===== src/rtl/cda_seq_mul.sv =====
// ---------------------------------------------------------------------------
// cda_seq_mul
//   Multi-cycle A_W x B_W multiplier built around one shared 8x4 core.
//   Each RUN cycle feeds one multiplicand byte and one multiplier nibble to
//   the core, shifts the 12-bit core result into place and adds it into a
//   full-carry accumulator. The default core is carry-disregard (carry-less,
//   GF(2)) so the product is approximate.
//
//   Build option (macro): CDA_SEQ_EXACT_EN
//     defined   -> the core computes the exact byte*nibble product, p = a*b
//     undefined -> carry-less core, approximate p (default)
//   Timing and handshakes are identical in both builds.
//
// Handshake semantics (both sides):
//   A transfer happens on a rising clk edge where valid && ready are both 1.
//   The producer holds a/b stable while in_valid=1 and in_ready=0. The block
//   holds p stable and out_valid high until the consumer accepts (out_ready=1).
//   in_ready depends only on state, never combinationally on in_valid.
//
// Ports:
//   clk        in   1        rising-edge clock
//   rst_n      in   1        asynchronous active-low reset
//   in_valid   in   1        operand pair a,b is valid
//   in_ready   out  1        block can accept operands (IDLE only)
//   a          in   A_W      multiplicand
//   b          in   B_W      multiplier
//   flush      in   1        synchronous abort of the current operation
//   busy       out  1        operation in progress (RUN)
//   out_valid  out  1        p is valid (DONE)
//   out_ready  in   1        consumer accepts p
//   p          out  A_W+B_W  product (approximate unless exact build)
//   dbg_state  out  2        FSM state for observation: 0 IDLE, 1 RUN, 2 DONE
// ---------------------------------------------------------------------------
module cda_seq_mul #(
    parameter int A_W = 16,
    parameter int B_W = 16
) (
    input  logic               clk,
    input  logic               rst_n,
    input  logic               in_valid,
    output logic               in_ready,
    input  logic [A_W-1:0]     a,
    input  logic [B_W-1:0]     b,
    input  logic               flush,
    output logic               busy,
    output logic               out_valid,
    input  logic               out_ready,
    output logic [A_W+B_W-1:0] p,
    output logic [1:0]         dbg_state
);

    localparam int NA    = A_W / 8;
    localparam int NB    = B_W / 4;
    localparam int STEPS = NA * NB;
    localparam int PW    = A_W + B_W;
    localparam int AI_W  = (NA > 1) ? $clog2(NA) : 1;
    localparam int BJ_W  = (NB > 1) ? $clog2(NB) : 1;
    localparam int SH_W  = $clog2(PW) + 1;

    // Elaboration-time parameter sanity checks.
    if ((A_W % 8) != 0 || A_W < 8) begin : g_bad_a_w
        $error("cda_seq_mul: A_W must be a non-zero multiple of 8");
    end
    if ((B_W % 4) != 0 || B_W < 4) begin : g_bad_b_w
        $error("cda_seq_mul: B_W must be a non-zero multiple of 4");
    end
    if (STEPS < 1) begin : g_bad_steps
        $error("cda_seq_mul: STEPS must be at least 1");
    end

    typedef enum logic [1:0] {
        S_IDLE = 2'd0,
        S_RUN  = 2'd1,
        S_DONE = 2'd2
    } state_t;

    state_t            r_state;
    state_t            w_state_nxt;

    logic [A_W-1:0]    r_a_q;
    logic [B_W-1:0]    r_b_q;
    logic [PW-1:0]     r_acc;
    logic [PW-1:0]     r_p;
    // Step k is tracked as the pair (i, j) = (k / NB, k % NB) so no divider
    // is needed for non-power-of-two NB.
    logic [AI_W-1:0]   r_ai;
    logic [BJ_W-1:0]   r_bj;

    logic              w_accept;
    logic              w_step;
    logic              w_last;
    logic [7:0]        w_a_byte;
    logic [3:0]        w_b_nib;
    logic [11:0]       w_core;
    logic [SH_W-1:0]   w_shamt;
    logic [PW-1:0]     w_term;
    logic [PW-1:0]     w_acc_sum;

    // ------------------------------------------------------------------
    // Operand slice selection for the current step.
    // ------------------------------------------------------------------
    always_comb begin
        w_a_byte = '0;
        for (int n = 0; n < NA; n++) begin
            if (r_ai == AI_W'(n)) begin
                w_a_byte = r_a_q[8*n +: 8];
            end
        end
    end

    always_comb begin
        w_b_nib = '0;
        for (int n = 0; n < NB; n++) begin
            if (r_bj == BJ_W'(n)) begin
                w_b_nib = r_b_q[4*n +: 4];
            end
        end
    end

    // ------------------------------------------------------------------
    // 8x4 core.
    // ------------------------------------------------------------------
`ifdef CDA_SEQ_EXACT_EN
    // 255 * 15 = 3825 fits in 12 bits, so no truncation occurs.
    always_comb begin
        w_core = 12'(w_a_byte) * 12'(w_b_nib);
    end
`else
    // Carry-disregard: partial products are XORed, never added, so no carry
    // propagates. The top partial product reaches bit 10 at most; bit 11 is 0.
    always_comb begin
        w_core = '0;
        for (int n = 0; n < 4; n++) begin
            if (w_b_nib[n]) begin
                w_core = w_core ^ (12'(w_a_byte) << n);
            end
        end
    end
`endif

    // Weight of the partial result is 2^(8i + 4j).
    assign w_shamt   = SH_W'({r_ai, 3'b000}) + SH_W'({r_bj, 2'b00});
    assign w_term    = PW'(w_core) << w_shamt;
    // Full-carry accumulation; the worst-case sum fits in PW bits.
    assign w_acc_sum = r_acc + w_term;

    assign w_last = (r_ai == AI_W'(NA - 1)) && (r_bj == BJ_W'(NB - 1));

    // ------------------------------------------------------------------
    // FSM: state register.
    // ------------------------------------------------------------------
    always_ff @(posedge clk or negedge rst_n) begin
        if (!rst_n) begin
            r_state <= S_IDLE;
        end else begin
            r_state <= w_state_nxt;
        end
    end

    // ------------------------------------------------------------------
    // FSM: next state and control strobes. flush wins over everything,
    // including acceptance in IDLE and the final step in RUN.
    // ------------------------------------------------------------------
    always_comb begin
        w_state_nxt = r_state;
        w_accept    = 1'b0;
        w_step      = 1'b0;
        case (r_state)
            S_IDLE: begin
                if (!flush && in_valid) begin
                    w_accept    = 1'b1;
                    w_state_nxt = S_RUN;
                end
            end
            S_RUN: begin
                if (flush) begin
                    w_state_nxt = S_IDLE;
                end else begin
                    w_step = 1'b1;
                    if (w_last) begin
                        w_state_nxt = S_DONE;
                    end
                end
            end
            S_DONE: begin
                if (flush || out_ready) begin
                    w_state_nxt = S_IDLE;
                end
            end
            default: begin
                w_state_nxt = S_IDLE;
            end
        endcase
    end

    // Outputs are decoded from state only.
    always_comb begin
        in_ready  = 1'b0;
        busy      = 1'b0;
        out_valid = 1'b0;
        case (r_state)
            S_IDLE:  in_ready  = 1'b1;
            S_RUN:   busy      = 1'b1;
            S_DONE:  out_valid = 1'b1;
            default: in_ready  = 1'b0;
        endcase
    end

    // ------------------------------------------------------------------
    // Datapath registers.
    // ------------------------------------------------------------------
    always_ff @(posedge clk or negedge rst_n) begin
        if (!rst_n) begin
            r_a_q <= '0;
            r_b_q <= '0;
            r_acc <= '0;
            r_p   <= '0;
            r_ai  <= '0;
            r_bj  <= '0;
        end else if (w_accept) begin
            r_a_q <= a;
            r_b_q <= b;
            r_acc <= '0;
            r_ai  <= '0;
            r_bj  <= '0;
        end else if (w_step) begin
            r_acc <= w_acc_sum;
            if (w_last) begin
                // p only changes here, so it is stable throughout DONE and
                // keeps its old value when an operation is flushed.
                r_p  <= w_acc_sum;
                r_ai <= '0;
                r_bj <= '0;
            end else if (r_bj == BJ_W'(NB - 1)) begin
                r_bj <= '0;
                r_ai <= r_ai + 1'b1;
            end else begin
                r_bj <= r_bj + 1'b1;
            end
        end
    end

    assign p         = r_p;
    assign dbg_state = r_state;

endmodule


===== config.mk =====
export PLATFORM = ihp-sg13g2
export DESIGN_NAME = cda_seq_mul
export DESIGN_NICKNAME = d
export VERILOG_FILES = /design/src/rtl/cda_seq_mul.sv
export SDC_FILE = /design/constraint.sdc
export NUM_CORES = 1
export LEC_CHECK = 0
export BUFFER_PORTS_ARGS = -buffer_cell sg13g2_buf_2
export CORE_AREA = 22 22 174 177
export DETAILED_ROUTE_END_ITERATION = 6
export DIE_AREA = 0 0 196 199
export PLACE_DENSITY_LB_ADDON = 0.08
export SKIP_LAST_GASP = 1
export SYNTH_ARGS = -nofsm -noshare
export SYNTH_HDL_FRONTEND = slang
export SYNTH_SLANG_ARGS = --single-unit

===== constraint.sdc =====
create_clock -name clk -period 3.1 [get_ports clk]
set_input_delay 0.155 -clock clk [delete_from_list [all_inputs] [get_ports clk]]
set_output_delay 0.155 -clock clk [all_outputs]
set_load 0.02 [all_outputs]

==> results.json, run 1 <==
{
  "largest_cells_by_area_after_synthesis": "dfrbpq_1, mux2_1, nand2_1, o21ai_1, xnor2_1",
  "initial_core_util": 0.542,
  "antenna_found_initial": 0,
  "die_x_microns": 196,
  "viasPerCell": 6.08,
  "ranking_of_synthesized_cells_by_instance_count": "nand2_1, dfrbpq_1, o21ai_1, mux2_1",
  "clk-insertion-delay-late_ns": 0.30,
  "max_fclk_mhz": 299,
  "ir_worst_vdd_mv": 16.4,
  "hold_buffers": 0,
  "violations": "max-fanout violations, negative setup slack",
  "core-area_sq_um": 22900,
  "fin_worst_skew_ns": 0.00426,
  "synth-main-ff-cell": "dfrbpq_1",
  "worst-setup-path-type": "reg -> reg",
  "rsz0062_at_grt": "true",
  "worst-slew-pin-transition_ns": 0.441,
  "cp_data_required_time_ns": 3.27,
  "total_of_buffers_placed_on_input_and_output_ports": 73,
  "regToRegSetupSlack_ns": -0.25,
  "synthesis.yosys.warnings": 1,
  "num_antenna_cells": 0,
  "setup_violations": 10,
  "arrival_ns": 3.52,
  "dr_total_vias": 6845,
  "finish.utilization": 0.677,
  "synthesis.instances": 814,
  "cts-root-buf": "buf_8",
  "nNetsFinal": 1154,
  "fin_crit_ns": 3.35,
  "ctsLongestPathBuffers": 2,
  "cts-htree-levels": 4,
  "fp-row-count": 40,
  "leading_cell_type_by_number_of_instances_after_synthesis": "nand2_1",
  "clock_tree_from_tritoncts": "done",
  "dp.final_hpwl_microns": 21200,
  "drive_gt1_frac": 0.142,
  "synth.lib_cells_used.distinct": 38,
  "worst_hold_path_type": "in -> reg",
  "fin_setup_tns_ns": -1.59,
  "worstRegToRegCells": 24,
  "detail-route-antenna-nets": 0,
  "chipHeight_microns": 199,
  "detail_route.drc_violations": 0,
  "synth_area_sq_um": 12400,
  "synth_top_cell_by_area": "dfrbpq_1",
  "grt_pass1_wl_microns": 42300,
  "place_congestion": 0.553,
  "synth-seq-area-share": 0.398,
  "synthesis.area_per_instance_sq_um": 15.3,
  "wl_microns": 27000,
  "io-pin-count": 74,
  "result_of_the_run": "complete, but fails checks",
  "final.period_utilization": 1.08,
  "maxSlewHeadroom": 0.824,
  "maxCapViolCount": 0,
  "synth_fp_nets": 851,
  "initialDrtViolationCount": 340,
  "synth_seq_cells": 101,
  "setup_slack_ns": -0.246,
  "floorplan_die_area_sq_um": 39000,
  "leakage_power_uw": 0.555,
  "critical_path.endpoint_type": "flop",
  "cts.sink_count": 101,
  "grt_use_total": 0.0925,
  "grt_pass1_vias": 6700,
  "worstHoldPathCells": 2,
  "drt_pre_antenna_iters": 4,
  "wire_per_inst_microns": 23.9,
  "drv_fanout": 1,
  "power-per-cell-area_nw_per_um2": 351,
  "yosys.area.top_type_share": 0.398,
  "largest_net_degree_at_the_start_of_global_routing": 17,
  "floorplan.tapcells": 0,
  "worstPathMaxFanout": 4,
  "final-hold-violation-count": 0,
  "cts.reportedPaths.clkPinSlew_ns": 0.03,
  "grt-ovfl-total": 0,
  "areaGrowthSynthToFinish_pct": 25.0,
  "cts_buffers": 17,
  "setup.worst_path.start_class": "flop",
  "finalMaxSlewViolations": 0
}
[timing repair]
item | in CTS | in global routing
setup buffers | 53 | 38
endpoints found under the setup margin | 19 | 32
pin swaps | 43 | 53
gates resized for setup | 12 | 35
hold endpoints to repair | 0 | 0
[power by group]
group / switching [uW] / internal, uW
combinational: 1160 / 989
sequential: 118 / 2000
clock: 397 / 784
total: 1670 / 3780
[state kept, by name, summed over array words and instances, names as in the netlist]
register and count:
r_ai 1, r_b_q 16, r_a_q 16, r_bj 2
dbg_state 2, r_acc 32, p 32
[layout by cell type (no fill, tap or decap), types with 8 or more instances in the layout]
master,n
buf_1,239
nand2_1,111
dfrbpq_1,98
buf_2,94
o21ai_1,90
mux2_1,53
xnor2_1,49
nor2_1,46
inv_1,41
a21oi_1,32
and2_1,31
a21o_1,31
xor2_1,28
a22oi_1,20
nor3_1,17
buf_16,16
nand3_1,13
or2_1,13
nand2_2,12
a21oi_2,11
a221oi_1,9
nand2b_1,8
nand4_1,8
[final timing paths]
path	from	end
max	r_bj[0]	p[31]
min	b[3]	r_b_q[3]
max reg2reg	r_bj[0]	p[31]
min reg2reg	p[27]	p[27]
max in group asynchronous	rst_n	r_a_q[10]
min in group asynchronous	rst_n	dbg_state[1]
[critical path, stage by stage (launching register included)]
cell and delay (ns):
dfrbpq_2 0.22, mux4_1 0.27, buf_1 0.08, nand2_1 0.04, xor2_1 0.16, buf_1 0.13
mux2_1 0.17, a221oi_1 0.10, buf_2 0.14, a22oi_1 0.07, or3_1 0.16, buf_1 0.09
a21oi_1 0.09, o21ai_1 0.10, nor3_1 0.17, a221oi_1 0.14, o21ai_1 0.17, buf_1 0.12
nand2_2 0.08, o21ai_1 0.16, a21oi_2 0.13, buf_2 0.12, buf_1 0.08, mux2_1 0.13
nand4_1 0.08
[logic make-up after synthesis]
family | after synthesis | synth area share
muxes | 58 | 0.0913
AOI/OAI and AO/OA | 194 | 0.159
buffers and inverters | 87 | 0.0587
and+or+nand+nor | 297 | 0.203
DFF | 101 | 0.398
xor gates and xnor gates | 77 | 0.0900
[per-stage QoR]
stage               worst slack (ns)  total power, uW  instance area (sq um)  std cells  hold slack (ns)
CTS                           -0.163             5330                  15200       1101           0.0243
global route                  -0.453             5730                  15500       1126           0.0114
detailed placement            -0.281             4010                  14000       1027            0.276
finish                        -0.246             5450                  15500       1126           0.0424
global placement             -0.0993             3950                  14000       1027            0.270
floorplan                    0.00140             3400                  12400        814            0.252
[final cells by class]
| type | instances | area [sq um] |
|---|---|---|
| Fill cell | 1173 | 7400 |
| Multi-Input combinational cell | 626 | 6880 |
| Sequential cell | 101 | 4950 |
| Timing Repair Buffer | 340 | 2730 |
| Clock buffer | 17 | 749 |
| Inverter | 31 | 171 |
| Clock inverter | 11 | 59.9 |
[layer usage]
layer	GRT usage	part of all wire	wire length, microns	vias up
Metal5	0	0.00048	13	-
Metal4	0.00104	0.053	1440	2
Metal3	0.145	0.44	11800	241
Metal2	0.235	0.51	13700	3121
Metal1	-	-	-	3481
(Power assumes the default switching activity.)
==> run 2: changes to the inputs <==
Settings changed: BUFFER_PORTS_ARGS -buffer_cell sg13g2_buf_2 to -buffer_cell sg13g2_buf_4, CORE_AREA 22 22 174 177 to 22 22 227 230, DIE_AREA 0 0 196 199 to 0 0 249 252.
==> run 2 against run 1 <==
Compared with the run above:
- the flow still finishes with violations (max-fanout violations, negative setup slack)
- via count decreased by 1.2%
- global-route usage decreased by 3.0 points
- register-to-register slack improved by 0.03 ns
- clock skew increased by 0.00066 ns
- non-clock buffer count increased by 55
- core utilization decreased by 28 points
- first-iteration DRC count decreased by 26%
- sequential power about the same
- critical path depth decreased by 4
- cell count increased by 4.9%
==> results.json, run 2 (same netlist as run 1, synthesis figures left out) <==
{
  "grt_pass1_wl_microns": 46100,
  "largest_net_degree_at_the_start_of_global_routing": 17,
  "dp.final_hpwl_microns": 23800,
  "final-hold-violation-count": 0,
  "setup.worst_path.start_class": "flop",
  "maxSlewHeadroom": 0.820,
  "detail_route.drc_violations": 0,
  "use_metal4": 0.0000686,
  "wl_microns": 29800,
  "grt_use_total": 0.0629,
  "arrival_ns": 3.50,
  "num-fill-cells": 2695,
  "viasPerCell": 5.73,
  "nNetsFinal": 1209,
  "setup_slack_ns": -0.213,
  "floorplan_die_area_sq_um": 62700,
  "drv_fanout": 1,
  "grt-ovfl-total": 0,
  "rsz0062_at_grt": "true",
  "final.period_utilization": 1.07,
  "gr-max-usage-layer": "Metal2",
  "worstPathMaxFanout": 6,
  "cts_buffers": 17,
  "fin_worst_skew_ns": 0.00492,
  "fin_crit_ns": 3.31,
  "cts.sink_count": 101,
  "die_x_microns": 249,
  "worst-setup-path-type": "reg -> reg",
  "clock_tree_from_tritoncts": "done",
  "fp-row-count": 54,
  "antenna_found_initial": 0,
  "regToRegSetupSlack_ns": -0.21,
  "dr_total_vias": 6762,
  "power.total_uw": 5520,
  "ctsLongestPathBuffers": 2,
  "floorplan.tapcells": 0,
  "place_congestion": 0.536,
  "detail-route-antenna-nets": 0,
  "power-per-cell-area_nw_per_um2": 335,
  "drt_pre_antenna_iters": 4,
  "cts-htree-levels": 4,
  "layout.cells.most_common_list": "buf_1, nand2_1, dfrbpq_1, o21ai_1, buf_4",
  "placement.setup.worst_slack_ns": -0.300,
  "maxCapViolCount": 0,
  "footprint_of_the_multi_input_gates_sq_um": 6880,
  "core-area_sq_um": 41700,
  "areaGrowthSynthToFinish_pct": 32.5,
  "wire_per_inst_microns": 25.2,
  "drive_gt1_frac": 0.135,
  "ir_worst_vdd_mv": 4.58,
  "mostFrequentLayoutCell": "buf_1",
  "cts-root-buf": "buf_8",
  "violations": "max-fanout violations, negative setup slack",
  "worst_hold_path_type": "in -> reg",
  "cp_data_required_time_ns": 3.29,
  "initial_core_util": 0.298,
  "initialDrtViolationCount": 252,
  "leakage_power_uw": 1.67,
  "setup_violations": 14,
  "critical_path.endpoint_type": "flop",
  "num_antenna_cells": 0,
  "worst-slew-pin-transition_ns": 0.451,
  "metal3_usage": 0.108,
  "max_fclk_mhz": 302,
  "sequential_cell_area_in_the_final_layout_sq_um": 4950,
  "grt_pass1_vias": 7093,
  "grt_use_metal2": 0.147,
  "chipHeight_microns": 252,
  "io-pin-count": 74,
  "clk-insertion-delay-late_ns": 0.31,
  "cts.reportedPaths.clkPinSlew_ns": 0.03,
  "result_of_the_run": "complete, but fails checks",
  "total_of_buffers_placed_on_input_and_output_ports": 73,
  "finalMaxSlewViolations": 0
}
==> run 2: cell types whose count changed in the layout (fill, tap and decap cells not counted), sizes merged <==
cell         before  now
buf             357  396
dlygate4sd3       0   16
==> run 2: final timing paths <==
kind	from	end	cells after the start
setup / recovery	r_bj[0]	p[31]	20
hold / removal	b[6]	r_b_q[6]	2
setup reg to reg	r_bj[0]	p[31]	20
hold reg to reg	p[18]	p[18]	2
max in group asynchronous	rst_n	r_acc[7]	4
min in group asynchronous	rst_n	dbg_state[1]	1
==> run 2: cell type report <==
type,instances,area share
clock buffers,17,0.0455
flip-flops and latches,101,0.301
multi-input cells,626,0.418
repair buffers,395,0.222
clock inverters,11,0.00364
inverters,31,0.0102
==> run 2: timing repair <==
item,in CTS,in global routing
pin swaps,34,34
endpoints found under the hold margin,12,4
hold buffers,12,4
endpoints found under the setup margin,21,28
resized for setup,14,28
setup buffers,33,49
==> run 2: per-layer routing <==
layer	up-vias	wire length, microns
Metal5	-	0
Metal4	0	707
Metal3	133	13700
Metal2	3040	15400
Metal1	3589	-
==> run 2: where the power goes <==
| group | internal [uW] | switching (uW) |
|---|---|---|
| sequential | 2000 | 114 |
| combinational | 1020 | 1180 |
| clock | 784 | 417 |
| total | 3800 | 1710 |
==> run 2: worst max-delay path, stage by stage, from the launching register on <==
cell	delay, ns
dfrbpq_2	0.23
mux4_1	0.32
nand2_1	0.07
xor2_1	0.17
xor2_1	0.28
buf_2	0.15
mux2_1	0.12
a21oi_2	0.08
o21ai_1	0.19
nor2_1	0.07
a221oi_1	0.19
a21o_2	0.16
a221oi_1	0.09
o21ai_1	0.20
a22oi_1	0.13
o21ai_1	0.16
buf_1	0.11
a21o_1	0.14
mux2_1	0.17
mux2_1	0.11
nand4_1	0.04
==> run 2: per-stage QoR <==
step / cell area [sq um] / cells / setup TNS [ns] / util / hold WS, ns
global placement: 14700 / 1068 / -1.67 / 0.353 / 0.275
detailed placement: 14700 / 1068 / -2.84 / 0.353 / 0.278
CTS: 16000 / 1141 / -1.02 / 0.384 / 0.000124
finish: 16500 / 1181 / -1.91 / 0.394 / 0.0397
floorplan: 12400 / 814 / 0 / - / 0.252
global route: 16500 / 1181 / -8.31 / 0.394 / 0.00101
==> run 3: changes to the inputs <==
Settings changed: CORE_AREA 22 22 227 230 to 22 22 174 177, DIE_AREA 0 0 249 252 to 0 0 196 199, REMOVE_ABC_BUFFERS from default to 1.
==> run 3 against run 2 <==
Compared with the run above:
- the flow still finishes with violations (max-fanout violations, negative setup slack)
- worst setup slack got worse by 0.015 ns
- routed wire length is 9.7% lower
- critical path depth rose by 5
- die area down 38%
- clock power about the same
- global-route usage up 3.0 points
- final area down 2.3%
- cell count is 2.5% lower
- total power is 0.42% lower
==> results.json, run 3 (same netlist as run 1, synthesis figures left out) <==
{
  "leakage_power_uw": 0.530,
  "cts.sink_count": 101,
  "nNetsFinal": 1179,
  "grt_pass1_wl_microns": 42800,
  "drv_fanout": 1,
  "finalMaxSlewViolations": 0,
  "hold_buffers": 0,
  "cts.reportedPaths.clkPinSlew_ns": 0.03,
  "detail-route-antenna-nets": 0,
  "cts_buffers": 17,
  "cts-htree-levels": 4,
  "grt_use_total": 0.0928,
  "violations": "max-fanout violations, negative setup slack",
  "core-area_sq_um": 22900,
  "ctsLongestPathBuffers": 2,
  "power-per-cell-area_nw_per_um2": 341,
  "cts-root-buf": "buf_8",
  "footprint_of_the_multi_input_gates_sq_um": 6870,
  "setup_violations": 19,
  "clock_tree_from_tritoncts": "done",
  "dr_total_vias": 6866,
  "placedInstanceArea_sq_um": 14600,
  "floorplan.tapcells": 0,
  "initialDrtViolationCount": 425,
  "fraction_of_power_spent_switching_nets": 0.306,
  "num_antenna_cells": 0,
  "worst-setup-path-type": "reg -> reg",
  "worstPathMaxFanout": 4,
  "sequential_cell_area_in_the_final_layout_sq_um": 4950,
  "place_congestion": 0.553,
  "setup_slack_ns": -0.228,
  "rsz0062_at_grt": "true",
  "cellInternalPower_uw": 3810,
  "layout.cells.most_common_list": "buf_1, nand2_1, dfrbpq_1, o21ai_1, buf_4",
  "largest_net_degree_at_the_start_of_global_routing": 17,
  "maxCapViolCount": 0,
  "arrival_ns": 3.49,
  "wl_microns": 26900,
  "final-hold-violation-count": 0,
  "finalInstanceArea_sq_um": 16100,
  "power_switching_uw": 1680,
  "die_x_microns": 196,
  "floorplan_die_area_sq_um": 39000,
  "fin_crit_ns": 3.33,
  "ir_worst_vdd_mv": 9.90,
  "wire_per_inst_microns": 23.4,
  "worst_hold_path_type": "in -> reg",
  "worst_hold_slack_ns": 0.0419,
  "num-fill-cells": 1145,
  "clk-insertion-delay-late_ns": 0.31,
  "grt-ovfl-total": 0,
  "final.period_utilization": 1.07,
  "numPlacedInstances": 1060,
  "mostFrequentLayoutCell": "buf_1",
  "cp_data_required_time_ns": 3.27,
  "fin_setup_tns_ns": -1.77,
  "initial_core_util": 0.542,
  "detail_route.drc_violations": 0,
  "fin_worst_skew_ns": 0.00902,
  "setup.worst_path.start_class": "flop",
  "finish.utilization": 0.702,
  "drive_gt1_frac": 0.136,
  "maxSlewHeadroom": 0.808,
  "viasPerCell": 5.97,
  "fp-row-count": 40,
  "clkPwrFrac": 0.215,
  "total_of_buffers_placed_on_input_and_output_ports": 73,
  "chipHeight_microns": 199,
  "combinationalPowerShare": 0.400,
  "drt_pre_antenna_iters": 5,
  "layout.cells.non_filler": 1151,
  "dp.final_hpwl_microns": 21200,
  "critical_path.endpoint_type": "flop",
  "result_of_the_run": "complete, but fails checks",
  "seq_power_share": 0.385,
  "io-pin-count": 74,
  "worst-slew-pin-transition_ns": 0.481,
  "grt_pass1_vias": 6909,
  "areaGrowthSynthToFinish_pct": 29.5,
  "antenna_found_initial": 0,
  "max_fclk_mhz": 301
}
## run 3: cell types whose count changed in the layout (fill, tap and decap cells not counted), moves of 2 or more
cell	change
dlygate4sd3_1	-16
buf_1	-11
buf_2	-2
buf_4	-2
nor3_1	+2
nor3_2	-2
## run 3: layer usage
metal,vias to the layer above,global-route usage,wire [microns]
Metal5,-,0,7
Metal3,252,0.145,11600
Metal2,3065,0.231,13800
Metal1,3547,-,-
Metal4,2,0.00635,1520
## run 3: cell type report
type | count | area share
Inverter | 31 | 0.0106
Multi-Input combinational cell | 626 | 0.427
Timing Repair Buffer | 365 | 0.204
Sequential cell | 101 | 0.308
Clock buffer | 17 | 0.0466
Clock inverter | 11 | 0.00372
## run 3: timing repair
action,CTS,global route
setup buffers,41,26
resized for setup,23,24
setup endpoints to repair,23,26
pin swaps,41,33
## run 3: metrics by stage
| stage | setup WS [ns] | power (uW) |
|---|---|---|
| after detailed placement | -0.351 | 4070 |
| final | -0.228 | 5490 |
| after global placement | -0.148 | 4000 |
| after CTS | -0.0894 | 5390 |
| after floorplan | -0.382 | 3290 |
| after global routing | -0.455 | 5790 |
## run 3: path summary, 6_finish.rpt
path / from / endpoint / slack, ns / depth (start not counted)
max: r_bj[0] / r_acc[31] / -0.23 / 25
max reg2reg: r_bj[0] / r_acc[31] / -0.23 / 25
max in group asynchronous: rst_n / r_acc[9] / 2.24 / 4
min reg2reg: p[10] / p[10] / 0.28 / 2
min: a[9] / r_a_q[9] / 0.04 / 2
min in group asynchronous: rst_n / r_acc[31] / 0.05 / 1
## run 3: power by group through the flow
| stage | clock network [uW] | registers, uW | logic, uW |
|---|---|---|---|
| 2_1_floorplan | 0 | 2110 | 1180 |
| 3_3_place_gp | 0 | 2130 | 1880 |
| 3_5_place_dp | 0 | 2130 | 1940 |
| 4_1_cts | 1200 | 2120 | 2080 |
| 5_1_grt | 1250 | 2130 | 2400 |
| 6_report | 1180 | 2120 | 2200 |
## run 3: worst max-delay path: stages (launching register included)
cell and delay, ns:
dfrbpq_2 0.22, mux4_1 0.28, buf_2 0.12, buf_8 0.08, nand2_2 0.03, xor2_1 0.17
buf_2 0.12, buf_1 0.08, a22oi_1 0.07, or2_1 0.14, buf_1 0.08, nand3_1 0.06
nand4_1 0.17, a21o_1 0.16, nor4_2 0.21, nor2_2 0.08, a221oi_1 0.19, o21ai_1 0.13
buf_2 0.11, nand2_2 0.06, o21ai_1 0.11, a21oi_2 0.14, buf_2 0.12, o21ai_1 0.07
a22oi_1 0.10, nand4_1 0.11
